The PDK used here is ASAP7 with modified .lib files: the timing, capacitance and power values were changed, while the .lef, .gds and wire RC files are unchanged. All results below are for the modified .lib, and differ from what the original PDK gives.

==> src/rtl/operand_fetcher.sv <==
// Operand fetcher: streams matrix A (and B for two-operand ops) from the matrix
// RAM to the compute unit in row-major order, keeping at most one read in flight.
module operand_fetcher #(
  parameter int unsigned DATA_W  = 8,
  parameter int unsigned NUM_MAT = 10
) (
  input  logic                   clk,
  input  logic                   rst_n,
  input  logic                   start,
  input  logic                   abort,
  input  logic [3:0]             id_a,
  input  logic [3:0]             id_b,
  input  logic [2:0]             op_type,
  input  logic [3*NUM_MAT-1:0]   meta_m_flat,
  input  logic [3*NUM_MAT-1:0]   meta_n_flat,
  output logic                   mem_rd_en,
  output logic [9:0]             mem_rd_addr,
  input  logic [DATA_W-1:0]      mem_rd_data,
  output logic                   out_valid,
  input  logic                   out_ready,
  output logic [DATA_W-1:0]      out_data,
  output logic                   out_sel,
  output logic [2:0]             out_row,
  output logic [2:0]             out_col,
  output logic                   out_last,
  output logic                   busy,
  output logic                   fetch_done,
  output logic                   fetch_error
);

  localparam int unsigned ID_W  = 4;
  localparam int unsigned IDX_W = 3;
  localparam logic [ID_W-1:0] NUM_MAT_ID = ID_W'(NUM_MAT);

  typedef enum logic [2:0] {
    S_IDLE,
    S_ISSUE,
    S_WAIT,
    S_HOLD,
    S_DONE
  } state_t;

  // Out-of-range slot IDs read back as a 0 dimension.
  function automatic logic [IDX_W-1:0] dim_of(input logic [3*NUM_MAT-1:0] flat,
                                              input logic [ID_W-1:0] id);
    logic [IDX_W-1:0] dim;
    dim = '0;
    for (int unsigned i = 0; i < NUM_MAT; i++) begin
      if (id == ID_W'(i)) dim = flat[i*IDX_W +: IDX_W];
    end
    return dim;
  endfunction

  function automatic logic is_two_op(input logic [2:0] op);
    return (op == 3'b001) || (op == 3'b011) || (op == 3'b100);
  endfunction

  state_t           state;
  logic [ID_W-1:0]  id_a_q, id_b_q;
  logic             two_q;
  logic [IDX_W-1:0] m_a_q, n_a_q, m_b_q, n_b_q;
  logic             sel;
  logic [IDX_W-1:0] row, col;

  logic [IDX_W-1:0] req_m_a, req_n_a, req_m_b, req_n_b;
  logic             req_two, start_ok;

  always_comb begin
    req_m_a  = dim_of(meta_m_flat, id_a);
    req_n_a  = dim_of(meta_n_flat, id_a);
    req_m_b  = dim_of(meta_m_flat, id_b);
    req_n_b  = dim_of(meta_n_flat, id_b);
    req_two  = is_two_op(op_type);
    start_ok = (id_a < NUM_MAT_ID) && (req_m_a != '0) && (req_n_a != '0);
    if (req_two) begin
      start_ok = start_ok && (id_b < NUM_MAT_ID) && (req_m_b != '0) && (req_n_b != '0);
    end
  end

  logic [IDX_W-1:0] m_cur, n_cur;
  logic             nxt_sel, nxt_done, last_elem;
  logic [IDX_W-1:0] nxt_row, nxt_col;

  // Row-major index walk over the current operand, then hand over to B.
  always_comb begin
    m_cur     = sel ? m_b_q : m_a_q;
    n_cur     = sel ? n_b_q : n_a_q;
    nxt_sel   = sel;
    nxt_row   = row;
    nxt_col   = col;
    nxt_done  = 1'b0;
    if (col != n_cur - IDX_W'(1)) begin
      nxt_col = col + IDX_W'(1);
    end else begin
      nxt_col = '0;
      if (row != m_cur - IDX_W'(1)) begin
        nxt_row = row + IDX_W'(1);
      end else begin
        nxt_row = '0;
        if (two_q && !sel) nxt_sel = 1'b1;
        else               nxt_done = 1'b1;
      end
    end
    last_elem = (col == n_cur - IDX_W'(1)) && (row == m_cur - IDX_W'(1)) && (sel || !two_q);
  end

  always_ff @(posedge clk) begin
    if (!rst_n) begin
      state       <= S_IDLE;
      busy        <= 1'b0;
      mem_rd_en   <= 1'b0;
      mem_rd_addr <= '0;
      out_valid   <= 1'b0;
      out_data    <= '0;
      out_sel     <= 1'b0;
      out_row     <= '0;
      out_col     <= '0;
      out_last    <= 1'b0;
      fetch_done  <= 1'b0;
      fetch_error <= 1'b0;
      id_a_q      <= '0;
      id_b_q      <= '0;
      two_q       <= 1'b0;
      m_a_q       <= '0;
      n_a_q       <= '0;
      m_b_q       <= '0;
      n_b_q       <= '0;
      sel         <= 1'b0;
      row         <= '0;
      col         <= '0;
    end else begin
      mem_rd_en   <= 1'b0;
      fetch_done  <= 1'b0;
      fetch_error <= 1'b0;
      if (state != S_IDLE && abort) begin
        // Any read still in flight is simply never captured.
        state     <= S_IDLE;
        busy      <= 1'b0;
        out_valid <= 1'b0;
      end else begin
        case (state)
          S_IDLE: begin
            if (start && !abort) begin
              if (!start_ok) begin
                fetch_error <= 1'b1;
              end else begin
                id_a_q      <= id_a;
                id_b_q      <= id_b;
                two_q       <= req_two;
                m_a_q       <= req_m_a;
                n_a_q       <= req_n_a;
                m_b_q       <= req_m_b;
                n_b_q       <= req_n_b;
                sel         <= 1'b0;
                row         <= '0;
                col         <= '0;
                mem_rd_en   <= 1'b1;
                mem_rd_addr <= {id_a, IDX_W'(0), IDX_W'(0)};
                busy        <= 1'b1;
                state       <= S_ISSUE;
              end
            end
          end
          S_ISSUE: state <= S_WAIT;
          S_WAIT: begin
            out_data  <= mem_rd_data;
            out_sel   <= sel;
            out_row   <= row;
            out_col   <= col;
            out_last  <= last_elem;
            out_valid <= 1'b1;
            state     <= S_HOLD;
          end
          S_HOLD: begin
            if (out_ready) begin
              out_valid <= 1'b0;
              sel       <= nxt_sel;
              row       <= nxt_row;
              col       <= nxt_col;
              if (nxt_done) begin
                fetch_done <= 1'b1;
                state      <= S_DONE;
              end else begin
                mem_rd_en   <= 1'b1;
                mem_rd_addr <= {(nxt_sel ? id_b_q : id_a_q), nxt_row, nxt_col};
                state       <= S_ISSUE;
              end
            end
          end
          S_DONE: begin
            busy  <= 1'b0;
            state <= S_IDLE;
          end
          default: begin
            busy      <= 1'b0;
            out_valid <= 1'b0;
            state     <= S_IDLE;
          end
        endcase
      end
    end
  end

endmodule

==> config.mk <==
export PLATFORM = asap7
export DESIGN_NAME = operand_fetcher
export DESIGN_NICKNAME = d
export VERILOG_FILES = /design/src/rtl/operand_fetcher.sv
export SDC_FILE = /design/constraint.sdc
export NUM_CORES = 1
export LEC_CHECK = 0
export BUFFER_PORTS_ARGS = -buffer_cell BUFx2_ASAP7_75t_R
export CAP_MARGIN = 20
export CORE_MARGIN = 1
export CORE_UTILIZATION = 50
export CORNER = TC
export CTS_CLUSTER_SIZE = 8
export DETAILED_ROUTE_END_ITERATION = 8
export PLACE_DENSITY = 0.76
export SYNTH_ARGS = -nofsm -noshare
export SYNTH_HDL_FRONTEND = slang
export SYNTH_SLANG_ARGS = --single-unit
export TC_NLDM_LIB_FILES = /design/modified/asap7sc7p5t_AO_RVT_TT_nldm_211120.lib /design/modified/asap7sc7p5t_INVBUF_RVT_TT_nldm_220122.lib /design/modified/asap7sc7p5t_OA_RVT_TT_nldm_211120.lib /design/modified/asap7sc7p5t_SIMPLE_RVT_TT_nldm_211120.lib /design/modified/asap7sc7p5t_SEQ_RVT_TT_nldm_220123.lib
==> constraint.sdc <==
# times in ps, capacitances in fF
create_clock -name clk -period 312 [get_ports clk]
set_clock_uncertainty 15 [all_clocks]
set_input_delay 15.6 -clock clk [delete_from_list [all_inputs] [get_ports clk]]
set_output_delay 15.6 -clock clk [all_outputs]
set_load 2 [all_outputs]
==> asap7_excerpts/config.mk <==
# Excerpt of asap7/config.mk
# The design's config.mk overrides what is set with ?=.
export DONT_USE_CELLS          = *x1p*_ASAP7* *xp*_ASAP7*
export DONT_USE_CELLS          += SDF* ICG*
export MIN_ROUTING_LAYER       ?= M2
export MIN_CLK_ROUTING_LAYER   ?= M4
export MAX_ROUTING_LAYER       ?= M7
==> asap7_excerpts/tech.lef <==
# Excerpt of asap7/lef/asap7_tech_1x_201209.lef
LAYER M1
  TYPE ROUTING ;
  DIRECTION VERTICAL ;
  PITCH 0.036 ;
  WIDTH 0.018 ;
END M1
LAYER M2
  TYPE ROUTING ;
  DIRECTION HORIZONTAL ;
  WIDTH 0.018 ;
  PITCH 0.045 0.036 ;
END M2
LAYER M3
  TYPE ROUTING ;
  DIRECTION VERTICAL ;
  PITCH 0.036 ;
  WIDTH 0.018 ;
END M3
LAYER M4
  TYPE ROUTING ;
  DIRECTION HORIZONTAL ;
  PITCH 0.048 ;
  WIDTH 0.024 ;
END M4
LAYER M5
  TYPE ROUTING ;
  DIRECTION VERTICAL ;
  PITCH 0.048 ;
  WIDTH 0.024 ;
END M5
LAYER M6
  TYPE ROUTING ;
  DIRECTION HORIZONTAL ;
  PITCH 0.064 ;
  WIDTH 0.032 ;
END M6
LAYER M7
  TYPE ROUTING ;
  DIRECTION VERTICAL ;
  PITCH 0.064 ;
  WIDTH 0.032 ;
  TYPE ROUTING ;
  DIRECTION VERTICAL ;
END M7
# Excerpt of asap7/lef/asap7sc7p5t_28_R_1x_220121a.lef
SITE asap7sc7p5t
  CLASS CORE ;
  SIZE 0.054 BY 0.270 ;
END asap7sc7p5t
==> asap7_excerpts/setRC.tcl <==
# Excerpt of asap7/setRC.tcl
# Resistance in kohm and capacitance in fF, per um of wire. Final timing uses extracted values instead.
set_layer_rc -layer M2 -resistance 4.62311E-02 -capacitance 1.84542E-01
set_layer_rc -layer M3 -resistance 3.63251E-02 -capacitance 1.53955E-01
set_layer_rc -layer M4 -resistance 2.03083E-02 -capacitance 1.89434E-01
set_layer_rc -layer M5 -resistance 1.93005E-02 -capacitance 1.71593E-01
set_layer_rc -layer M6 -resistance 1.18619E-02 -capacitance 1.76146E-01
set_layer_rc -layer M7 -resistance 1.25311E-02 -capacitance 1.47030E-01
set_wire_rc -signal -resistance 3.23151E-02 -capacitance 1.73323E-01
set_wire_rc -clock -resistance 5.13971E-02 -capacitance 1.44549E-01
==> asap7_excerpts/modified/cells.lib <==
/* modified .lib (not the original values) */
/* Excerpt of the modified library that the flow read. Cells: for some kinds of gate, the type with
   the most instances after synthesis of the first run. Some cells of the worst setup path after
   synthesis of the first run are included. Some of that path's arcs have their delay table, with
   only the index points near the path's slews and loads. Where several tables fit an arc's edges,
   the slowest sets its delay; tables that set no delay on this path are left out. Further tables
   are examples, with their first few index points only. Units and nominal conditions, the same in
   each file, are given once. Other cells, attributes and tables are omitted. */
/* /design/modified/asap7sc7p5t_AO_RVT_TT_nldm_211120.lib (modified) */
library (asap7sc7p5t_AO_RVT_TT_nldm_211120) {
  delay_model : table_lookup;
  capacitive_load_unit (1,ff);
  leakage_power_unit : "1pW";
  time_unit : "1ps";
  voltage_unit : "1V";
  nom_voltage : 0.7;
  lu_table_template (delay_template_7x7_x1) {
    variable_1 : input_net_transition;
    variable_2 : total_output_net_capacitance;
  }
  power_lut_template (power_template_7x7_x1) {
    variable_1 : input_transition_time;
    variable_2 : total_output_net_capacitance;
  }
  cell (AO21x1_ASAP7_75t_R) {
    area : 0.08748;
    leakage_power () {
      value : 66.7332;
    }
    pin (Y) {
      direction : output;
      function : "(A1 * A2) + (B)";
      max_capacitance : 46.08;
      internal_power () {
        related_pin : "B";
        when : "(!A1 * !A2)";
        rise_power (power_template_7x7_x1) {
          index_1 ("5, 10");
          index_2 ("0.72, 1.44, 2.88");
          values ( \
            "0.082879, 0.0862033, 0.0889249", \
            "0.0794678, 0.0826043, 0.085426" \
          );
        }
      }
    }
    pin (A1) {
      direction : input;
      capacitance : 0.683911;
    }
    pin (A2) {
      direction : input;
      capacitance : 0.701125;
    }
    pin (B) {
      direction : input;
      capacitance : 0.702007;
    }
  }
  cell (AOI21x1_ASAP7_75t_R) {
    area : 0.11664;
    pin (Y) {
      direction : output;
      function : "(!A1 * !B) + (!A2 * !B)";
      max_capacitance : 23.04;
      timing () {
        related_pin : "B";
        timing_sense : negative_unate;
        timing_type : combinational;
        when : "(A1 * !A2)";
        cell_fall (delay_template_7x7_x1) {
          index_1 ("5, 10");
          index_2 ("0.72, 1.44, 2.88");
          values ( \
            "4.76322, 6.1211, 8.7349", \
            "5.99837, 7.35178, 10.0364" \
          );
        }
      }
    }
    pin (A1) {
      direction : input;
      capacitance : 1.3684;
    }
    pin (A2) {
      direction : input;
      capacitance : 1.18485;
    }
    pin (B) {
      direction : input;
      capacitance : 1.39528;
    }
  }
}
/* /design/modified/asap7sc7p5t_INVBUF_RVT_TT_nldm_220122.lib (modified) */
library (asap7sc7p5t_INVBUF_RVT_TT_nldm_211120) {
  lu_table_template (delay_template_7x7_x1) {
    variable_1 : input_net_transition;
    variable_2 : total_output_net_capacitance;
  }
  cell (BUFx2_ASAP7_75t_R) {
    area : 0.0729;
    leakage_power () {
      value : 70.9415;
    }
    pin (Y) {
      direction : output;
      function : "A";
      max_capacitance : 92.16;
      timing () {
        related_pin : "A";
        timing_sense : positive_unate;
        timing_type : combinational;
        cell_rise (delay_template_7x7_x1) {
          index_1 ("5, 10, 20");
          index_2 ("2.88, 5.76, 11.52");
          values ( \
            "17.4205, 22.5603, 32.4002", \
            "18.8898, 24.1238, 33.9051", \
            "21.6878, 26.8048, 36.5839" \
          );
        }
      }
    }
    pin (A) {
      direction : input;
      capacitance : 0.454137;
    }
  }
  cell (INVx1_ASAP7_75t_R) {
    area : 0.04374;
    leakage_power () {
      value : 30.1837;
    }
    pin (Y) {
      direction : output;
      function : "!A";
      max_capacitance : 46.08;
      timing () {
        related_pin : "A";
        timing_sense : negative_unate;
        timing_type : combinational;
        cell_rise (delay_template_7x7_x1) {
          index_1 ("5, 10");
          index_2 ("0.72, 1.44, 2.88");
          values ( \
            "5.66386, 8.06982, 12.7719", \
            "7.13348, 9.52504, 14.1966" \
          );
        }
      }
    }
    pin (A) {
      direction : input;
      capacitance : 0.638526;
    }
  }
}
/* /design/modified/asap7sc7p5t_OA_RVT_TT_nldm_211120.lib (modified) */
library (asap7sc7p5t_OA_RVT_TT_nldm_211120) {
  lu_table_template (delay_template_7x7_x1) {
    variable_1 : input_net_transition;
    variable_2 : total_output_net_capacitance;
  }
  power_lut_template (power_template_7x7_x1) {
    variable_1 : input_transition_time;
    variable_2 : total_output_net_capacitance;
  }
  cell (OA211x2_ASAP7_75t_R) {
    area : 0.11664;
    leakage_power () {
      value : 131.51;
    }
    pin (Y) {
      direction : output;
      function : "(A1 * B * C) + (A2 * B * C)";
      max_capacitance : 92.16;
      timing () {
        related_pin : "A1";
        timing_sense : positive_unate;
        timing_type : combinational;
        cell_rise (delay_template_7x7_x1) {
          index_1 ("10, 20, 40");
          index_2 ("1.44, 2.88");
          values ( \
            "18.9366, 21.8007", \
            "21.0513, 23.905", \
            "25.0099, 27.8752" \
          );
        }
      }
      internal_power () {
        related_pin : "C";
        when : "(!A1 * A2 * B)";
        rise_power (power_template_7x7_x1) {
          index_1 ("5, 10");
          index_2 ("1.44, 2.88, 5.76");
          values ( \
            "0.178802, 0.184675, 0.192179", \
            "0.176929, 0.182935, 0.190954" \
          );
        }
      }
    }
    pin (A1) {
      direction : input;
      capacitance : 0.590591;
    }
    pin (A2) {
      direction : input;
      capacitance : 0.625459;
    }
    pin (B) {
      direction : input;
      capacitance : 0.476513;
    }
    pin (C) {
      direction : input;
      capacitance : 0.489389;
    }
  }
}
/* /design/modified/asap7sc7p5t_SIMPLE_RVT_TT_nldm_211120.lib (modified) */
library (asap7sc7p5t_SIMPLE_RVT_TT_nldm_211120) {
  lu_table_template (delay_template_7x7_x1) {
    variable_1 : input_net_transition;
    variable_2 : total_output_net_capacitance;
  }
  cell (AND2x2_ASAP7_75t_R) {
    area : 0.08748;
    leakage_power () {
      value : 151.284;
    }
    pin (Y) {
      direction : output;
      function : "(A * B)";
      max_capacitance : 92.16;
      timing () {
        related_pin : "B";
        timing_sense : positive_unate;
        timing_type : combinational;
        cell_rise (delay_template_7x7_x1) {
          index_1 ("20, 40");
          index_2 ("1.44, 2.88, 5.76");
          values ( \
            "15.8995, 18.2615, 22.4123", \
            "19.2625, 21.6823, 25.8808" \
          );
        }
      }
    }
    pin (A) {
      direction : input;
      capacitance : 0.410827;
    }
    pin (B) {
      direction : input;
      capacitance : 0.447374;
    }
  }
  cell (NAND2x1_ASAP7_75t_R) {
    area : 0.08748;
    leakage_power () {
      value : 49.2672;
    }
    pin (Y) {
      direction : output;
      function : "(!A) + (!B)";
      max_capacitance : 46.08;
    }
    pin (A) {
      direction : input;
      capacitance : 0.990183;
    }
    pin (B) {
      direction : input;
      capacitance : 0.990331;
    }
  }
  cell (NAND2x2_ASAP7_75t_R) {
    area : 0.1458;
    pin (Y) {
      direction : output;
      function : "(!A) + (!B)";
      max_capacitance : 92.16;
      timing () {
        related_pin : "B";
        timing_sense : negative_unate;
        timing_type : combinational;
        cell_rise (delay_template_7x7_x1) {
          index_1 ("10, 20, 40");
          index_2 ("5.76, 11.52, 23.04");
          values ( \
            "16.7235, 26.8131, 46.7269", \
            "19.8372, 29.8828, 49.92", \
            "26.1714, 36.5503, 56.406" \
          );
        }
      }
    }
    pin (A) {
      direction : input;
      capacitance : 1.92205;
    }
    pin (B) {
      direction : input;
      capacitance : 2.03952;
    }
  }
  cell (NOR2x1_ASAP7_75t_R) {
    area : 0.08748;
    leakage_power () {
      value : 45.1345;
    }
    pin (Y) {
      direction : output;
      function : "(!A * !B)";
      max_capacitance : 46.08;
      timing () {
        related_pin : "A";
        timing_sense : negative_unate;
        timing_type : combinational;
        cell_rise (delay_template_7x7_x1) {
          index_1 ("5, 10, 20");
          index_2 ("0.72, 1.44, 2.88");
          values ( \
            "9.30614, 12.1194, 17.6615", \
            "10.8138, 13.6492, 19.2202", \
            "13.2076, 16.3627, 21.9635" \
          );
        }
      }
    }
    pin (A) {
      direction : input;
      capacitance : 0.961306;
    }
    pin (B) {
      direction : input;
      capacitance : 0.976493;
    }
  }
  cell (OR3x1_ASAP7_75t_R) {
    area : 0.08748;
    leakage_power () {
      value : 48.4054;
    }
    pin (Y) {
      direction : output;
      function : "(A) + (B) + (C)";
      max_capacitance : 46.08;
    }
    pin (A) {
      direction : input;
      capacitance : 0.697981;
    }
    pin (B) {
      direction : input;
      capacitance : 0.652613;
    }
    pin (C) {
      direction : input;
      capacitance : 0.652951;
    }
  }
  cell (OR4x1_ASAP7_75t_R) {
    area : 0.10206;
    pin (Y) {
      direction : output;
      function : "(A) + (B) + (C) + (D)";
      max_capacitance : 46.08;
      timing () {
        related_pin : "C";
        timing_sense : positive_unate;
        timing_type : combinational;
        cell_fall (delay_template_7x7_x1) {
          index_1 ("5, 10, 20, 40");
          index_2 ("0.72, 1.44");
          values ( \
            "30.9369, 34.4318", \
            "31.839, 35.3398", \
            "33.5776, 37.0915", \
            "36.8957, 40.3983" \
          );
        }
      }
    }
    pin (A) {
      direction : input;
      capacitance : 0.703487;
    }
    pin (B) {
      direction : input;
      capacitance : 0.651189;
    }
    pin (C) {
      direction : input;
      capacitance : 0.646377;
    }
    pin (D) {
      direction : input;
      capacitance : 0.669334;
    }
  }
  cell (XNOR2x2_ASAP7_75t_R) {
    area : 0.16038;
    leakage_power () {
      value : 127.73;
    }
    pin (Y) {
      direction : output;
      function : "(A * B) + (!A * !B)";
      max_capacitance : 92.16;
      timing () {
        related_pin : "A";
        timing_sense : positive_unate;
        timing_type : combinational;
        when : "B";
        cell_rise (delay_template_7x7_x1) {
          index_1 ("5, 10, 20");
          index_2 ("1.44, 2.88, 5.76");
          values ( \
            "17.8753, 20.892, 26.0726", \
            "18.8178, 21.8341, 27.0158", \
            "20.6529, 23.6592, 28.8216" \
          );
        }
      }
    }
    pin (A) {
      direction : input;
      capacitance : 1.03101;
    }
    pin (B) {
      direction : input;
      capacitance : 0.996769;
    }
  }
}
/* /design/modified/asap7sc7p5t_SEQ_RVT_TT_nldm_220123.lib (modified) */
library (asap7sc7p5t_SEQ_RVT_TT_nldm_220123) {
  lu_table_template (delay_template_7x7) {
    variable_1 : input_net_transition;
    variable_2 : total_output_net_capacitance;
  }
  power_lut_template (passive_power_template_7x1) {
    variable_1 : input_transition_time;
  }
  cell (DFFHQNx1_ASAP7_75t_R) {
    area : 0.2916;
    leakage_power () {
      value : 186.087;
    }
    pin (QN) {
      direction : output;
      function : "IQN";
      max_capacitance : 46.08;
      timing () {
        related_pin : "CLK";
        timing_sense : non_unate;
        timing_type : rising_edge;
        cell_rise (delay_template_7x7) {
          index_1 ("5, 10");
          index_2 ("0.72, 1.44, 2.88, 5.76");
          values ( \
            "31.8822, 35.1958, 40.5925, 49.6417", \
            "33.0557, 36.373, 41.7709, 50.8188" \
          );
        }
      }
    }
    pin (CLK) {
      direction : input;
      capacitance : 0.427262;
      internal_power () {
        when : "(!D * !QN)";
        fall_power (passive_power_template_7x1) {
          index_1 ("5, 10, 20");
          values ( \
            "0.539407, 0.536181, 0.530636" \
          );
        }
      }
    }
    pin (D) {
      direction : input;
      capacitance : 0.50294;
    }
    ff (IQN,IQNN) {
      clocked_on : "CLK";
      next_state : "!D";
    }
  }
}
Results with the modified .lib:
# Yosys cells after proc, flatten, opt, wreduce, memory -nomap -nowiden

Cells that the tools add are included.

Register bits after elaboration: 62
Latch bits: 0
ROM bits: 0
Bits in writable memories: 0
Memories kept: 0
Bits of input ports: 84

Magnitude comparators: 2
Multipliers: 0
Add/subtract/negate cells: 4
Shift operators: 0
Eq/ne operators: 33
Reduce and logical (&&, ||, !) cells: 37
Div/mod/pow operators: 0
Bitwise gates (word level): 8
Multiplexer cells: 85

Operators with widths:

| cell                  | count |
|---|---|
| $mux W3               | 53 |
| $mux W10              | 4 |
| $eq A4 B3 Y1 const B  | 8 |
| $pmux W10 S2          | 1 |
| $mux W1               | 19 |
| $eq A4 B2 Y1 const B  | 4 |
| $eq A4 B4 Y1 const B  | 4 |
| $reduce_bool A3 Y1    | 5 |
| $pmux W3 S2           | 2 |
| $pmux W3 S4           | 1 |
| $logic_and A1 B1 Y1   | 10 |
| $eq A3 B2 Y1 const B  | 3 |
| $eq A4 B1 Y1 const B  | 2 |
| $logic_not A4 Y1      | 2 |
| $lt A4 B4 Y1 const B  | 2 |
| $ne A2 B2 Y1 const B  | 4 |
| $not A1 Y1            | 8 |
| $reduce_or A4 Y1      | 2 |
| $add A3 B1 Y3 const B | 2 |
| $eq A3 B1 Y1 const B  | 2 |
| $eq A3 B3 Y1          | 2 |
| $eq A3 B3 Y1 const B  | 2 |
| $ne A3 B3 Y1          | 2 |
| $pmux W1 S2           | 3 |
| 14 further kinds      | 22 |

# Longest topological paths before layout

Gate-level depths: netlist of the first run.

Depth after elaboration: 21
Depth in mapped cells: 13
Mapped depth without buffers: 9

# Worst setup path after synthesis of the first run

OpenSTA, ideal clock, no wires.

Path type: register to register
From: register sel
To: register mem_rd_addr[6]
Data arrival time: 273.4 ps
Stages on the path, launching flop included: 12
Required time: 286.6 ps
Slack: 13.2 ps
Clock period less this slack: 298.8 ps
Library setup time: 10.4 ps
Path through: DFFHQNx1 -> BUFx2 -> AND2x2 -> AOI21x1 -> OR4x1 -> NAND2x1 -> AND4x1 -> BUFx2 -> OA21x2 -> NAND2x1 -> NAND2x2 -> OA211x2

Word-level cells in the longest chain between the ends: 9

RTL lines:

| item                                                        | RTL line | source |
|---|---|---|
| from (decl)                                                 | 62       | `logic sel;` |
| from (signal assigned)                                      | 177      | `sel <= nxt_sel;` |
| $mux W3 / $logic_not A1 Y1 (equally long branches)          | 86, 100  |  |
| $sub A3 B1 Y3 / $logic_and A1 B1 Y1 (equally long branches) | 96, 100  |  |
| $ne A3 B3 Y1 / $mux W1 (equally long branches)              | 96, 100  |  |
| $mux W1                                                     | 96       | `if (row != m_cur - IDX_W'(1)) begin` |
| $mux W1                                                     | 92       | `if (col != n_cur - IDX_W'(1)) begin` |
| $mux W4                                                     | 185      | `mem_rd_addr <= {(nxt_sel ? id_b_q : id_a_q), nxt_row, nxt_col};` |
| $mux W10                                                    | 180      | `if (nxt_done) begin` |
| $mux W10                                                    | 175      | `if (out_ready) begin` |
| $pmux W10 S2                                                | 141      | `case (state)` |
| to (signal assigned)                                        | 158      | `mem_rd_addr <= {id_a, IDX_W'(0), IDX_W'(0)};` |
| to (signal assigned)                                        | 185      |  |
| to (decl)                                                   | 17       | `output logic [9:0] mem_rd_addr,` |

Several ways; a longest one is shown, not always the timed one. The select of a mux whose other input is x is not followed.
A chain may end at the register's enable or synchronous reset.

# Final worst setup path of the first run

From: register sel
To: register mem_rd_addr[2]

Word-level cells in the longest chain between the ends: 7

RTL lines:

| item                                                                      | RTL line | source |
|---|---|---|
| $mux W3, or another cell as far along                                     | 86       | `m_cur = sel ? m_b_q : m_a_q;` |
| $sub A3 B1 Y3, or another cell as far along                               | 96       |  |
| $ne A3 B3 Y1, or another cell as far along                                | 96       |  |
| $mux W1 / $mux W3 (equally long branches)                                 | 96, 92   |  |
| $mux W1 / $mux W10 (equally long branches)                                | 92, 180  |  |
| $ne A2 B2 Y1 (no source line) / $mux W10 (equally long branches)          | -        |  |
| $reduce_and A6 Y1 (no source line) / $pmux W10 S2 (equally long branches) | -        |  |

Several ways; a longest one is shown, not always the timed one. The select of a mux whose other input is x is not followed.

# The excerpt's cells in the synthesized netlist of the first run

Instances and area:

| cell             | count | total area (sq um) |
|---|---|---|
| INVx1            | 77    | 3.368 |
| AO21x1           | 76    | 6.648 |
| DFFHQNx1         | 62    | 18.079 |
| AND2x2           | 56    | 4.899 |
| OA211x2          | 50    | 5.832 |
| BUFx2            | 34    | 2.479 |
| NAND2x1          | 29    | 2.537 |
| NOR2x1           | 17    | 1.487 |
| OR3x1            | 16    | 1.400 |
| OR4x1            | 15    | 1.531 |
| AOI21x1          | 8     | 0.933 |
| XNOR2x2          | 7     | 1.123 |
| NAND2x2          | 2     | 0.292 |
| other types (19) | 157   | 16.782 |
| total            | 606   | 67.389 |

# Cell delays on the worst setup path before layout of the first run

OpenSTA, ideal clock, no wires.

Path type: register to register
Launch clock arrival: 0.0 ps

Arc by arc:

| cell     | pins    | edges      | input slew (ps) | output load (fF) | arc delay (ps) | output arrival (ps) |
|---|---|---|---|---|---|---|
| DFFHQNx1 | CLK->QN | rise->rise | 0.0             | 1.91             | 35.8           | 35.8 |
| BUFx2    | A->Y    | rise->rise | 19.6            | 6.75             | 28.4           | 64.2 |
| AND2x2   | B->Y    | rise->rise | 28.2            | 2.09             | 18.4           | 82.5 |
| AOI21x1  | B->Y    | rise->fall | 9.9             | 1.09             | 6.7            | 89.2 |
| OR4x1    | C->Y    | fall->fall | 13.1            | 0.99             | 33.7           | 122.9 |
| NAND2x1  | B->Y    | fall->rise | 13.8            | 1.73             | 13.7           | 136.6 |
| AND4x1   | C->Y    | rise->rise | 19.2            | 0.45             | 20.0           | 156.5 |
| BUFx2    | A->Y    | rise->rise | 8.2             | 4.62             | 21.5           | 178.0 |
| OA21x2   | B->Y    | rise->rise | 20.5            | 4.34             | 22.2           | 200.3 |
| NAND2x1  | A->Y    | rise->fall | 17.3            | 6.53             | 23.8           | 224.1 |
| NAND2x2  | B->Y    | fall->rise | 38.8            | 6.68             | 27.4           | 251.6 |
| OA211x2  | A1->Y   | rise->rise | 33.5            | 0.50             | 21.9           | 273.4 |

Data arrival time: 273.4 ps
Required time: 286.6 ps
Slack: 13.2 ps

Results with the modified .lib:
==> impl_results.rst, run 1 <==
.. list-table::
   :header-rows: 1

   * - Metric
     - Value
   * - Flip-flop cell with the highest count after synthesis
     - DFFHQNx1_ASAP7_75t_R
   * - Share of post-route cells with drive strength above 1
     - 48.67%
   * - Number of rows in the core area
     - 42
   * - Cell depth of the worst hold path
     - 4
   * - Clock latency on the worst-skew pair
     - 51 ps
   * - Final wirelength
     - 1747 um
   * - Max-slew violation count
     - 0
   * - # IOs
     - 115
   * - Net count after synthesis
     - 690
   * - Leading cell type by number of instances after synthesis
     - INVx1_ASAP7_75t_R
   * - Top area cells in the synthesized netlist
     - DFFHQNx1_ASAP7_75t_R, AO21x1_ASAP7_75t_R, OA211x2_ASAP7_75t_R
   * - Post-route ant nets
     - 0
   * - Most area-hungry cell type in the Yosys netlist
     - DFFHQNx1_ASAP7_75t_R
   * - Final hold viol count
     - 0
   * - Detailed Routing Iterations Pass 1
     - 4
   * - Cell area after synthesis
     - 67.39 um^2
   * - Adder-cell area share of the yosys netlist
     - 0%
   * - Total number of vias
     - 6257
   * - Start of the worst register-to-register path
     - sel
   * - Clock root buffer
     - BUFx4_ASAP7_75t_R
   * - HPWL after detailed placement
     - 1373 um
   * - Crit-path max FO
     - 10
   * - Share of the synthesized netlist area taken by xor and xnor gates
     - 1.904%
   * - Die footprint
     - 185.2 um^2
   * - Worst voltage drop across the vdd grid
     - 4050 uV
   * - Detailed router's first-iteration violation count
     - 145
   * - M3 GRT Util
     - 24.95%
   * - Number of cells on the worst reg-to-reg path
     - 10
   * - Unrepaired setup endpoints after global routing
     - yes
   * - Clock transition time at the flip-flop clock pins of the worst setup and hold paths
     - 17 ps
   * - Critical Path Sink Type
     - register
   * - Setup TNS
     - 0 ps
   * - Post-Route Utilization
     - 64.46%
   * - Worst slew slack as a fraction of its limit
     - 58.29%
   * - CTS tree
     - done
   * - Synth top cells by count
     - INVx1_ASAP7_75t_R, AO21x1_ASAP7_75t_R, DFFHQNx1_ASAP7_75t_R
   * - M4 track demand over resource in global routing
     - 3.411%
   * - Setup slack of the most critical reg-to-reg path
     - 10 ps
   * - Outcome
     - finished clean
   * - WP data arrival
     - 329 ps
   * - Endpoint of the lowest-slack register-to-register path
     - mem_rd_addr[2]
   * - M2 demand-to-capacity share in global routing
     - 24.66%
   * - I/O Buffers
     - 114
   * - Most Used Layer, Global Route
     - M3
   * - Number of distinct standard cells referenced by the synthesized netlist
     - 32
   * - Top cell type's share of synthesized area
     - 26.83%
   * - Floorplan Core Area
     - 131.0 um^2
   * - Total global routing overflow
     - 0
   * - Total number of nets in the final design
     - 866
   * - Layout overhead on the synthesized area
     - 25.36%
   * - Initial core utilization
     - 51.42%
   * - Launch instance of the worst min-delay path
     - mem_rd_data[4]
   * - Classification of the worst setup path
     - register to register
   * - Die Span X
     - 13.61 um
   * - Average size of a mapped cell
     - 0.1112 um^2
   * - Simple-Gate Fraction of Synth Area
     - 29.92%
   * - Worst hold-check slack
     - 2.122 ps
   * - Post-Layout Inst Area
     - 84.48 um^2
   * - Area fraction in compound gates after synthesis
     - 29.94%
   * - TritonCTS buffer count
     - 9
   * - Clock Sinks
     - 62
   * - Post-layout min period
     - 302.1 ps
   * - Largest family of logic cells by synthesized area
     - compound AO/OA/AOI/OAI gates
   * - Total number of yosys warnings
     - 1
   * - WL M4
     - 219 um
   * - Number of global-route vias before repair
     - 6060
   * - Transition time at the pin with the least slew margin
     - 133.5 ps
   * - Total of flip-flops plus latches after synthesis
     - 62
   * - Placed instance area
     - 80.42 um^2
   * - Routed WL per cell
     - 2.006 um
   * - Kind of launch point of the worst setup path
     - register
   * - M2 wire length
     - 582 um
   * - Setup Slack @ Placement
     - -10.69 ps
   * - Post-route DRC
     - 0
   * - Total track usage
     - 11.73%
   * - Pin count of the biggest net entering global routing
     - 45
   * - Setup bufs post-CTS
     - 0
   * - Total inserted antenna cells
     - 0
   * - Ys async rst share
     - 0%
   * - First-pass GRT wire length
     - 2790 um
   * - Achievable frequency
     - 3311 MHz
   * - Mean number of vias per cell
     - 7.184
   * - Number of max-cap violations
     - 0
   * - Leakage
     - 55.97 nW
   * - Power per cell area
     - 12150 nW/um^2
   * - Height of the die
     - 13.61 um
   * - Share of the yosys chip area belonging to registers
     - 26.83%
   * - Largest buffer count on any clock path
     - 2
   * - Final cycle utilization of the critical path
     - 96.81%
   * - Hold crit path type
     - primary input to register
   * - Final GP Congestion
     - 0.5959
   * - Count of mapped cells out of synthesis
     - 606
   * - Detailed-routed wire length on M3
     - 876 um
   * - Minimum setup slack in the final design
     - 9.945 ps
   * - Setup violation total in the final timing report
     - 0
   * - Hold Path End
     - out_data[4]
   * - Number of levels the H-tree was split into
     - 3
   * - Critical path data required time
     - 339 ps
==> logic make-up after synthesis <==
kind of cell              Yosys count
AOI/OAI and AO/OA                 190
and+or+nand+nor                   219
buffers and inverters             127
DFF                                62
xor gates and xnor gates            8
==> flip-flops by register name (all words and copies together), names as in the netlist, 4 cells and up <==
name	flops
id_a_q	4
id_b_q	4
mem_rd_addr	10
out_data	8
==> cell usage in the layout (no fill, tap or decap), types with 2 or more instances in the layout <==
cell                  synthesis  layout
AND2x2_ASAP7_75t_R           56      56
AND4x1_ASAP7_75t_R           20      20
AOI21x1_ASAP7_75t_R           8       8
INVx3_ASAP7_75t_R             0       2
OR2x2_ASAP7_75t_R             2       2
AO222x2_ASAP7_75t_R           4       4
OA21x2_ASAP7_75t_R           29      29
AO221x1_ASAP7_75t_R           7       7
OR4x1_ASAP7_75t_R            15      15
NAND2x2_ASAP7_75t_R           2       2
NAND2x1_ASAP7_75t_R          29      30
AOI211x1_ASAP7_75t_R          2       2
AO21x1_ASAP7_75t_R           76      76
OR3x1_ASAP7_75t_R            16      16
BUFx4_ASAP7_75t_R             0       9
NAND3x1_ASAP7_75t_R           2       2
AO32x1_ASAP7_75t_R            7       7
BUFx6f_ASAP7_75t_R            7      13
INVx1_ASAP7_75t_R            77      76
XNOR2x2_ASAP7_75t_R           7       7
AND5x1_ASAP7_75t_R            7       7
AND3x1_ASAP7_75t_R           52      52
BUFx3_ASAP7_75t_R             6      53
DFFHQNx1_ASAP7_75t_R         62      62
INVx2_ASAP7_75t_R             1       3
OA211x2_ASAP7_75t_R          50      50
NOR2x1_ASAP7_75t_R           17      17
BUFx4f_ASAP7_75t_R            2       3
BUFx2_ASAP7_75t_R            34     148
AO22x1_ASAP7_75t_R            5       5
==> through the flow <==
| stage | total power [mW] | std cells |
|---|---|---|
| floorplan | 0.7715 | 606 |
| global placement | 0.8561 | 821 |
| detailed placement | 0.8629 | 821 |
| CTS | 1.024 | 865 |
| global route | 1.061 | 871 |
| finish | 1.026 | 871 |
==> routing by layer <==
metal / vias up / part of all wire (%)
M2: 3179 / 33
M7: - / 0
M1: 2499 / -
M5: 0 / 3.9
M4: 77 / 13
M3: 502 / 50
M6: 0 / 0
==> timing repair <==
action,in CTS,in global routing
endpoints found under the setup margin,0,4
hold endpoints to repair,19,5
resized for setup,0,1
hold buffers,28,5
==> worst max path at each step <==
stage          startpoint        endpoint  slack (ps)  cells after the start
3_5_place_dp      id_b[1]          col[0]         -11                     12
4_1_cts               sel  mem_rd_addr[6]           6                      9
5_1_grt               sel  mem_rd_addr[2]          -1                     10
2_1_floorplan         sel  mem_rd_addr[6]          13                     11
3_3_place_gp      id_b[1]          col[0]          -7                     12
6_report              sel  mem_rd_addr[2]          10                     10
==> cell type report <==
type | count | area (um^2)
clock buffer | 13 | 1.341
clock inverter | 3 | 0.2041
fill | 730 | 46.57
inverter | 78 | 3.441
multi-input combinational | 418 | 41.71
sequential | 62 | 18.08
tap | 84 | 2.449
timing repair buffer | 213 | 17.25
==> critical path, cell delays in order (launching register included) <==
cell and delay, ps:
DFFHQNx1_ASAP7_75t_R 52, BUFx6f_ASAP7_75t_R 23, AND2x2_ASAP7_75t_R 16, AOI21x1_ASAP7_75t_R 7, OR4x1_ASAP7_75t_R 34, NAND2x1_ASAP7_75t_R 14
AND4x1_ASAP7_75t_R 25, OA21x2_ASAP7_75t_R 23, NAND2x1_ASAP7_75t_R 29, NAND2x1_ASAP7_75t_R 35, AO21x1_ASAP7_75t_R 16
==> power by group <==
group / switching [mW] / leakage, nW / internal, mW
Clock: 0.0792 / 0.928 / 0.0814
Combinational: 0.247 / 43.9 / 0.258
Sequential: 0.0409 / 11.1 / 0.319
No activity file was read; power rests on OpenSTA's default activity.
==> run 2: changes to the inputs <==
--- a/config.mk
+++ b/config.mk
@@ -5,6 +5,7 @@
 export SDC_FILE = /design/constraint.sdc
 export NUM_CORES = 1
 export LEC_CHECK = 0
+export ABC_AREA = 1
 export BUFFER_PORTS_ARGS = -buffer_cell BUFx2_ASAP7_75t_R
 export CAP_MARGIN = 20
 export CORE_MARGIN = 1
Results with the modified .lib:
==> run 2 against run 1 <==
Net effect: first-iteration DRC count down 12%; sequential power down 29%; sequential share of layout area down 0.64 points; highest routed layer unchanged.
==> impl_results.rst, run 2 <==
.. list-table::
   :header-rows: 1

   * - Metric
     - Value
   * - Dominant delay contributor by cell family on the critical path
     - simple AND/OR/NAND/NOR gates (unchanged)
   * - Net load switching power
     - 0.2394 mW (was 0.3674 mW)
   * - Final hold viol count
     - 0 (unchanged)
   * - Mean number of vias per cell
     - 6.635 (was 7.184)
   * - Number of rows in the core area
     - 43 (was 42)
   * - Post-Route Utilization
     - 63.14% (was 64.46%)
   * - Critical Path Sink Type
     - register (unchanged)
   * - Number of flip-flops in the largest register
     - 10 (unchanged)
   * - Total chip power
     - 0.6857 mW (was 1.026 mW)
   * - Minimum setup slack in the final design
     - 19.53 ps (was 9.945 ps)
   * - Filler instances
     - 723 (was 730)
   * - Average size of a mapped cell
     - 0.1129 um^2 (was 0.1112 um^2)
   * - WP data arrival
     - 320 ps (was 329 ps)
   * - Power share of the combinational group
     - 34.9% (was 49.2%)
   * - Cell Chain, Critical Path
     - INVx6, NAND2x1, AND2x2, XOR2x1, NOR2x1, NOR2x2, AND2x4, AND3x4, AOI21x1, INVx4, NOR2x2, NAND2x1, AND2x2 (was BUFx6f, AND2x2, AOI21x1, OR4x1, NAND2x1, AND4x1, OA21x2, NAND2x1, NAND2x1, AO21x1)
   * - Share of post-route cells with drive strength above 1
     - 39.16% (was 48.67%)
   * - Setup violation total in the final timing report
     - 0 (unchanged)
   * - Hold Path End
     - fetch_done (was out_data[4])
   * - # IOs
     - 115 (unchanged)
   * - TritonCTS buffer count
     - 9 (unchanged)
   * - Layout overhead on the synthesized area
     - 21.87% (was 25.36%)
   * - Total number of nets in the final design
     - 891 (was 866)
   * - Cell area after synthesis
     - 71.46 um^2 (was 67.39 um^2)
   * - Leading cell type by number of instances after synthesis
     - AND3x1_ASAP7_75t_R (was INVx1_ASAP7_75t_R)
   * - Top library cells by usage in the layout, fill and taps aside
     - BUFx2_ASAP7_75t_R, AND3x1_ASAP7_75t_R, INVx1_ASAP7_75t_R, NAND2x1_ASAP7_75t_R, DFFHQNx1_ASAP7_75t_R (was BUFx2_ASAP7_75t_R, INVx1_ASAP7_75t_R, AO21x1_ASAP7_75t_R, DFFHQNx1_ASAP7_75t_R, AND2x2_ASAP7_75t_R)
   * - Registers with the most flip-flops
     - mem_rd_addr x10, out_data x8 (unchanged)
   * - Cell at the slowest stage of the critical path
     - DFFHQNx1_ASAP7_75t_R (unchanged)
   * - Die Span X
     - 13.95 um (was 13.61 um)
   * - Top area cells in the synthesized netlist
     - DFFHQNx1_ASAP7_75t_R, AND3x1_ASAP7_75t_R, NAND2x1_ASAP7_75t_R (was DFFHQNx1_ASAP7_75t_R, AO21x1_ASAP7_75t_R, OA211x2_ASAP7_75t_R)
   * - Total inserted antenna cells
     - 0 (unchanged)
   * - Achievable frequency
     - 3419 MHz (was 3311 MHz)
   * - Die footprint
     - 194.7 um^2 (was 185.2 um^2)
   * - Setup bufs post-CTS
     - 0 (unchanged)
   * - Hold crit path type
     - primary input to register (unchanged)
   * - Setup TNS
     - 0 ps (unchanged)
   * - Setup Slack @ Placement
     - 18.45 ps (was -10.69 ps)
   * - Pin count of the biggest net entering global routing
     - 30 (was 45)
   * - CTS tree
     - done (unchanged)
   * - Unrepaired setup endpoints after global routing
     - no (was yes)
   * - Count of mapped cells out of synthesis
     - 633 (was 606)
   * - Clock latency on the worst-skew pair
     - 52 ps (was 51 ps)
   * - Leakage
     - 60.31 nW (was 55.97 nW)
   * - Share of power burned in the clock network
     - 28.0% (was 15.7%)
   * - Number of levels the H-tree was split into
     - 3 (unchanged)
   * - Launch instance of the worst min-delay path
     - out_ready (was mem_rd_data[4])
   * - Final wirelength
     - 1627 um (was 1747 um)
   * - Register name with the most flops
     - mem_rd_addr (unchanged)
   * - Number of buffer and inverter instances along the worst setup path
     - 2 (was 1)
   * - Fraction of power spent switching nets
     - 34.91% (was 35.80%)
   * - Net count after synthesis
     - 717 (was 690)
   * - Detailed Routing Iterations Pass 1
     - 3 (was 4)
   * - First-pass GRT wire length
     - 2659 um (was 2790 um)
   * - Post-layout min period
     - 292.5 ps (was 302.1 ps)
   * - Clock Sinks
     - 62 (unchanged)
   * - Critical path data required time
     - 340 ps (was 339 ps)
   * - Final GP Congestion
     - 0.5812 (was 0.5959)
   * - Post-route ant nets
     - 0 (unchanged)
   * - Max-slew violation count
     - 0 (unchanged)
   * - Floorplan Core Area
     - 137.9 um^2 (was 131.0 um^2)
   * - Transition time at the pin with the least slew margin
     - 83.79 ps (was 133.5 ps)
   * - Stage delay of the slowest cell on the critical path
     - 60 ps (was 52 ps)
   * - Sequential cell area
     - 18.08 um^2 (unchanged)
   * - Share of the yosys chip area belonging to registers
     - 25.30% (was 26.83%)
   * - Endpoint of the lowest-slack register-to-register path
     - mem_rd_addr[9] (was mem_rd_addr[2])
   * - Largest buffer count on any clock path
     - 2 (unchanged)
   * - Detailed router's first-iteration violation count
     - 127 (was 145)
   * - Clock root buffer
     - BUFx4_ASAP7_75t_R (unchanged)
   * - Number of distinct standard cells referenced by the synthesized netlist
     - 33 (was 32)
   * - Total global routing overflow
     - 0 (unchanged)
   * - Kind of launch point of the worst setup path
     - register (unchanged)
   * - Total of flip-flops plus latches after synthesis
     - 62 (unchanged)
   * - Leading cell type in the layout, fill and taps excluded
     - BUFx2_ASAP7_75t_R (unchanged)
   * - Internal power summed over all cells
     - 0.4463 mW (was 0.6586 mW)
   * - Initial core utilization
     - 51.81% (was 51.42%)
   * - Flip-flop cell with the highest count after synthesis
     - DFFHQNx1_ASAP7_75t_R (unchanged)
   * - Ys async rst share
     - 0% (unchanged)
   * - Number of global-route vias before repair
     - 5922 (was 6060)
   * - HPWL after detailed placement
     - 1261 um (was 1373 um)
   * - Most area-hungry cell type in the Yosys netlist
     - DFFHQNx1_ASAP7_75t_R (unchanged)
   * - Outcome
     - finished clean (unchanged)
   * - Total track usage
     - 10.44% (was 11.73%)
   * - Classification of the worst setup path
     - register to register (unchanged)
   * - Setup slack of the most critical reg-to-reg path
     - 20 ps (was 10 ps)
   * - Post-route DRC
     - 0 (unchanged)
   * - Clock transition time at the flip-flop clock pins of the worst setup and hold paths
     - 20 ps (was 17 ps)
   * - Crit-path max FO
     - 9 (was 10)
   * - Synth top cells by count
     - AND3x1_ASAP7_75t_R, INVx1_ASAP7_75t_R, NAND2x1_ASAP7_75t_R (was INVx1_ASAP7_75t_R, AO21x1_ASAP7_75t_R, DFFHQNx1_ASAP7_75t_R)
   * - Final cycle utilization of the critical path
     - 93.74% (was 96.81%)
   * - Total number of yosys warnings
     - 1 (unchanged)
   * - Total number of vias
     - 5958 (was 6257)
   * - Number of max-cap violations
     - 0 (unchanged)
   * - Cell depth of the worst hold path
     - 5 (was 4)
   * - Footprint of the multi-input gates
     - 46.50 um^2 (was 41.71 um^2)
   * - Worst slew slack as a fraction of its limit
     - 73.82% (was 58.29%)
   * - Top cell type's share of synthesized area
     - 25.30% (was 26.83%)
   * - Start of the worst register-to-register path
     - sel (unchanged)
   * - Power per cell area
     - 7874 nW/um^2 (was 12150 nW/um^2)
   * - Register share of total power
     - 37.0% (was 35.1%)
   * - Routed WL per cell
     - 1.812 um (was 2.006 um)
   * - I/O Buffers
     - 114 (unchanged)
   * - Height of the die
     - 13.95 um (was 13.61 um)
   * - Number of cells on the worst reg-to-reg path
     - 13 (was 10)
   * - Worst voltage drop across the vdd grid
     - 4150 uV (was 4050 uV)
==> run 2: cell types whose count changed in the layout (fill, tap and decap cells not counted), moves of 14 or more <==
cell	change
AOI22x1_ASAP7_75t_R	+16
NOR2x1_ASAP7_75t_R	+26
NAND2x1_ASAP7_75t_R	+33
AOI21x1_ASAP7_75t_R	+36
AND3x1_ASAP7_75t_R	+63
BUFx2_ASAP7_75t_R	+37
BUFx3_ASAP7_75t_R	-44
OA211x2_ASAP7_75t_R	-33
OA21x2_ASAP7_75t_R	-27
OR4x1_ASAP7_75t_R	-14
AO21x1_ASAP7_75t_R	-56
OAI21x1_ASAP7_75t_R	+32
AND4x1_ASAP7_75t_R	-17
OR3x1_ASAP7_75t_R	-14
==> run 2: per-layer routing <==
metal | global-route usage [%] | wire, um | vias up
M2 | 20.98 | 569 | 3094
M4 | 3.900 | 173 | 60
M5 | 2.897 | 57 | 0
M7 | 0 | 0 | -
M1 | - | - | 2444
M6 | 0 | 0 | 0
M3 | 22.71 | 827 | 360
==> run 2: metrics by stage <==
| stage | area [um^2] | hold WS [ps] | cells |
|---|---|---|---|
| after floorplan | 71.46 | 4.647 | 633 |
| after global placement | 80.12 | 19.72 | 812 |
| after detailed placement | 80.12 | 20.08 | 812 |
| after CTS | 87.09 | 5.446 | 898 |
| after global routing | 87.09 | 4.720 | 898 |
| final | 87.09 | 6.373 | 898 |
==> run 2: cell families after synthesis <==
logic type | Yosys count | synth area share [%]
simple gates | 318 | 41.91
xor+xnor | 6 | 1.367
buf+inv | 113 | 9.631
compound gates | 134 | 21.79
flops | 62 | 25.30
==> run 2: how the worst max path moves through the flow <==
stage / from / slack [ps] / endpoint / cells past startpoint
floorplan: sel / 48 / mem_rd_addr[6] / 14
global placement: id_a[2] / 23 / id_b_q[3] / 14
detailed placement: id_a[2] / 18 / id_b_q[1] / 14
CTS: sel / 21 / mem_rd_addr[7] / 13
global route: sel / 9 / mem_rd_addr[7] / 13
finish: sel / 20 / mem_rd_addr[9] / 13
==> run 2: layout make-up <==
| cell class | instances | area share [%] |
|---|---|---|
| flip-flops and latches | 62 | 20.76 |
| well taps | 86 | 2.880 |
| repair buffers | 194 | 16.47 |
| inverters | 82 | 4.353 |
| clock inverters | 5 | 0.5023 |
| clock buffers | 11 | 1.641 |
| multi-input cells | 458 | 53.39 |
==> run 2: worst register-to-register path, stage delays in order, from the launching register on <==
cell and delay, ps:
DFFHQNx1_ASAP7_75t_R 60, INVx6_ASAP7_75t_R 17, NAND2x1_ASAP7_75t_R 11, AND2x2_ASAP7_75t_R 15, XOR2x1_ASAP7_75t_R 19, NOR2x1_ASAP7_75t_R 17, NOR2x2_ASAP7_75t_R 14, AND2x4_ASAP7_75t_R 17
AND3x4_ASAP7_75t_R 20, AOI21x1_ASAP7_75t_R 15, INVx4_ASAP7_75t_R 17, NOR2x2_ASAP7_75t_R 21, NAND2x1_ASAP7_75t_R 13, AND2x2_ASAP7_75t_R 13
==> run 2: power groups by stage <==
stage	clock, mW	sequential (mW)	combinational, mW
2_1_floorplan	0	0.261	0.179
3_3_place_gp	0	0.262	0.220
3_5_place_dp	0	0.262	0.222
4_1_cts	0.194	0.254	0.238
5_1_grt	0.203	0.254	0.250
6_report	0.192	0.254	0.240
==> run 2: what timing repair did <==
action | 4_1_cts | 5_1_grt
hold buffers | 70 | 0
hold endpoints to repair | 25 | 0
resized for setup | 0 | 0
==> run 3: changes to the inputs <==
--- a/config.mk
+++ b/config.mk
@@ -13,6 +13,7 @@
 export CORNER = TC
 export CTS_CLUSTER_SIZE = 8
 export DETAILED_ROUTE_END_ITERATION = 8
+export GPL_TIMING_DRIVEN = 0
 export PLACE_DENSITY = 0.76
 export SYNTH_ARGS = -nofsm -noshare
 export SYNTH_HDL_FRONTEND = slang
Results with the modified .lib:
==> run 3 against run 2 <==
Net effect: global-route usage shrank 0.091 points; highest routed layer unchanged; die area stayed put; flip-flop and latch count did not move; combinational power is 3% higher; register-to-register slack gained 2 ps.
==> impl_results.rst, run 3 (synthesis gave the netlist of run 2 again) <==
.. list-table::
   :header-rows: 1

   * - Metric
     - Value
   * - Clock Sinks
     - 62 (unchanged)
   * - Transition time at the pin with the least slew margin
     - 95.13 ps (was 83.79 ps)
   * - Power share of the combinational group
     - 35.7% (was 34.9%)
   * - Final cycle utilization of the critical path
     - 93.04% (was 93.74%)
   * - Final GP Congestion
     - 0.5788 (was 0.5812)
   * - First-pass GRT wire length
     - 2625 um (was 2659 um)
   * - Mean number of vias per cell
     - 6.704 (was 6.635)
   * - Outcome
     - finished clean (unchanged)
   * - Pin count of the biggest net entering global routing
     - 11 (was 30)
   * - Setup bufs post-CTS
     - 0 (unchanged)
   * - Kind of launch point of the worst setup path
     - register (unchanged)
   * - Classification of the worst setup path
     - register to register (unchanged)
   * - Clock transition time at the flip-flop clock pins of the worst setup and hold paths
     - 17 ps (was 20 ps)
   * - Post-Route Utilization
     - 63.59% (was 63.14%)
   * - Total inserted antenna cells
     - 0 (unchanged)
   * - Number of rows in the core area
     - 43 (unchanged)
   * - Share of power burned in the clock network
     - 27.4% (was 28.0%)
   * - Total track usage
     - 10.35% (was 10.44%)
   * - Detailed Routing Iterations Pass 1
     - 4 (was 3)
   * - Critical path data required time
     - 339 ps (was 340 ps)
   * - Minimum setup slack in the final design
     - 21.72 ps (was 19.53 ps)
   * - Critical Path Sink Type
     - register (unchanged)
   * - I/O Buffers
     - 110 (was 114)
   * - Hold crit path type
     - primary input to register (unchanged)
   * - Detailed router's first-iteration violation count
     - 118 (was 127)
   * - Height of the die
     - 13.95 um (unchanged)
   * - CTS tree
     - done (unchanged)
   * - Hold-fix buffers, CTS
     - 52 (was 70)
   * - Worst slew slack as a fraction of its limit
     - 70.27% (was 73.82%)
   * - Leading cell type in the layout, fill and taps excluded
     - BUFx2_ASAP7_75t_R (unchanged)
   * - Unrepaired setup endpoints after global routing
     - no (unchanged)
   * - Total number of vias
     - 6020 (was 5958)
   * - Setup TNS
     - 0 ps (unchanged)
   * - Register share of total power
     - 36.9% (was 37.0%)
   * - Total number of nets in the final design
     - 891 (unchanged)
   * - HPWL after detailed placement
     - 1314 um (was 1261 um)
   * - Crit-path max FO
     - 9 (unchanged)
   * - Achievable frequency
     - 3445 MHz (was 3419 MHz)
   * - Post-route ant nets
     - 0 (unchanged)
   * - Number of flip-flops in the largest register
     - 10 (unchanged)
   * - Initial core utilization
     - 51.81% (unchanged)
   * - Post-layout min period
     - 290.3 ps (was 292.5 ps)
   * - Layout overhead on the synthesized area
     - 22.75% (was 21.87%)
   * - Largest buffer count on any clock path
     - 2 (unchanged)
   * - WP data arrival
     - 317 ps (was 320 ps)
   * - Max-slew violation count
     - 0 (unchanged)
   * - Floorplan Core Area
     - 137.9 um^2 (unchanged)
   * - Number of levels the H-tree was split into
     - 3 (unchanged)
   * - Final wirelength
     - 1650 um (was 1627 um)
   * - Number of max-cap violations
     - 0 (unchanged)
   * - Leakage
     - 60.76 nW (was 60.31 nW)
   * - Fraction of power spent switching nets
     - 33.04% (was 34.91%)
   * - Top library cells by usage in the layout, fill and taps aside
     - BUFx2_ASAP7_75t_R, AND3x1_ASAP7_75t_R, INVx1_ASAP7_75t_R, NAND2x1_ASAP7_75t_R, DFFHQNx1_ASAP7_75t_R (unchanged)
   * - Clock root buffer
     - BUFx4_ASAP7_75t_R (unchanged)
   * - Final hold viol count
     - 0 (unchanged)
   * - Gates resized, CTS repair
     - 0 (unchanged)
   * - Die footprint
     - 194.7 um^2 (unchanged)
   * - Clock latency on the worst-skew pair
     - 50 ps (was 52 ps)
   * - Total global routing overflow
     - 0 (unchanged)
   * - Internal power summed over all cells
     - 0.4610 mW (was 0.4463 mW)
   * - Post-route DRC
     - 0 (unchanged)
   * - Power per cell area
     - 7849 nW/um^2 (was 7874 nW/um^2)
   * - Setup violation total in the final timing report
     - 0 (unchanged)
   * - Registers with the most flip-flops
     - mem_rd_addr x10, out_data x8 (unchanged)
   * - Routed WL per cell
     - 1.837 um (was 1.812 um)
   * - Die Span X
     - 13.95 um (unchanged)
   * - Net load switching power
     - 0.2275 mW (was 0.2394 mW)
   * - Worst voltage drop across the vdd grid
     - 3963 uV (was 4150 uV)
   * - TritonCTS buffer count
     - 9 (unchanged)
   * - Register name with the most flops
     - mem_rd_addr (unchanged)
   * - Share of post-route cells with drive strength above 1
     - 39.16% (unchanged)
   * - # IOs
     - 115 (unchanged)
   * - Number of global-route vias before repair
     - 5772 (was 5922)
   * - Setup Slack @ Placement
     - 26.51 ps (was 18.45 ps)
## run 3: area by class of cell
| type | instances | area (um^2) |
|---|---|---|
| fillers | 714 | 50.21 |
| clock inverters | 2 | 0.1312 |
| flip-flops and latches | 62 | 18.08 |
| plain buffers | 31 | 3.091 |
| well taps | 86 | 2.508 |
| inverters | 82 | 3.791 |
| repair buffers | 163 | 11.88 |
| multi-input cells | 458 | 46.50 |
| clock buffers | 14 | 1.735 |
## run 3: path summary, 6_finish.rpt
| kind | slack [ps] | start | cells after the start | to |
|---|---|---|---|---|
| worst max-delay path | 22 | sel | 14 | mem_rd_addr[7] |
| worst min-delay path | 2 | out_ready | 5 | state[1] |
| worst min register to register | 27 | m_a_q[2] | 2 | m_a_q[2] |
| worst max register to register | 22 | sel | 14 | mem_rd_addr[7] |
## run 3: worst max-delay path: stages, from the launching register on
cell and delay (ps):
DFFHQNx1_ASAP7_75t_R 36, BUFx6f_ASAP7_75t_R 20, INVx6_ASAP7_75t_R 11, NAND2x1_ASAP7_75t_R 9, AND2x2_ASAP7_75t_R 16, XOR2x1_ASAP7_75t_R 18, NOR2x1_ASAP7_75t_R 16, NOR2x2_ASAP7_75t_R 14
AND2x4_ASAP7_75t_R 17, AND3x4_ASAP7_75t_R 21, AOI21x1_ASAP7_75t_R 15, INVx4_ASAP7_75t_R 18, NOR2x2_ASAP7_75t_R 21, NAND2x1_ASAP7_75t_R 16, AND2x2_ASAP7_75t_R 13
## run 3: metal layers
metal  track usage [%]  wire length [um]  vias to the layer above
M7                   0                 0                        -
M6                   0                 0                        0
M5               3.408                64                        0
M4               3.206               178                       76
M3               22.10               829                      426
M2               21.41               578                     3073
M1                   -                 -                     2445
## run 3: power by group through the flow
stage,clock (mW),sequential (mW),combinational (mW)
floorplan,0,0.261,0.179
global placement,0,0.262,0.230
detailed placement,0,0.262,0.232
CTS,0.191,0.254,0.245
global route,0.199,0.255,0.256
finish,0.188,0.254,0.246
## run 3: metrics by stage
step	cell area [um^2]	power, mW	hold slack [ps]	instances
2_1_floorplan	71.46	0.4398	4.647	633
3_3_place_gp	81.98	0.4915	19.78	829
3_5_place_dp	81.98	0.4943	19.69	829
4_1_cts	87.64	0.6901	0.2834	897
5_1_grt	87.71	0.7090	-0.2704	898
6_report	87.71	0.6885	1.844	898
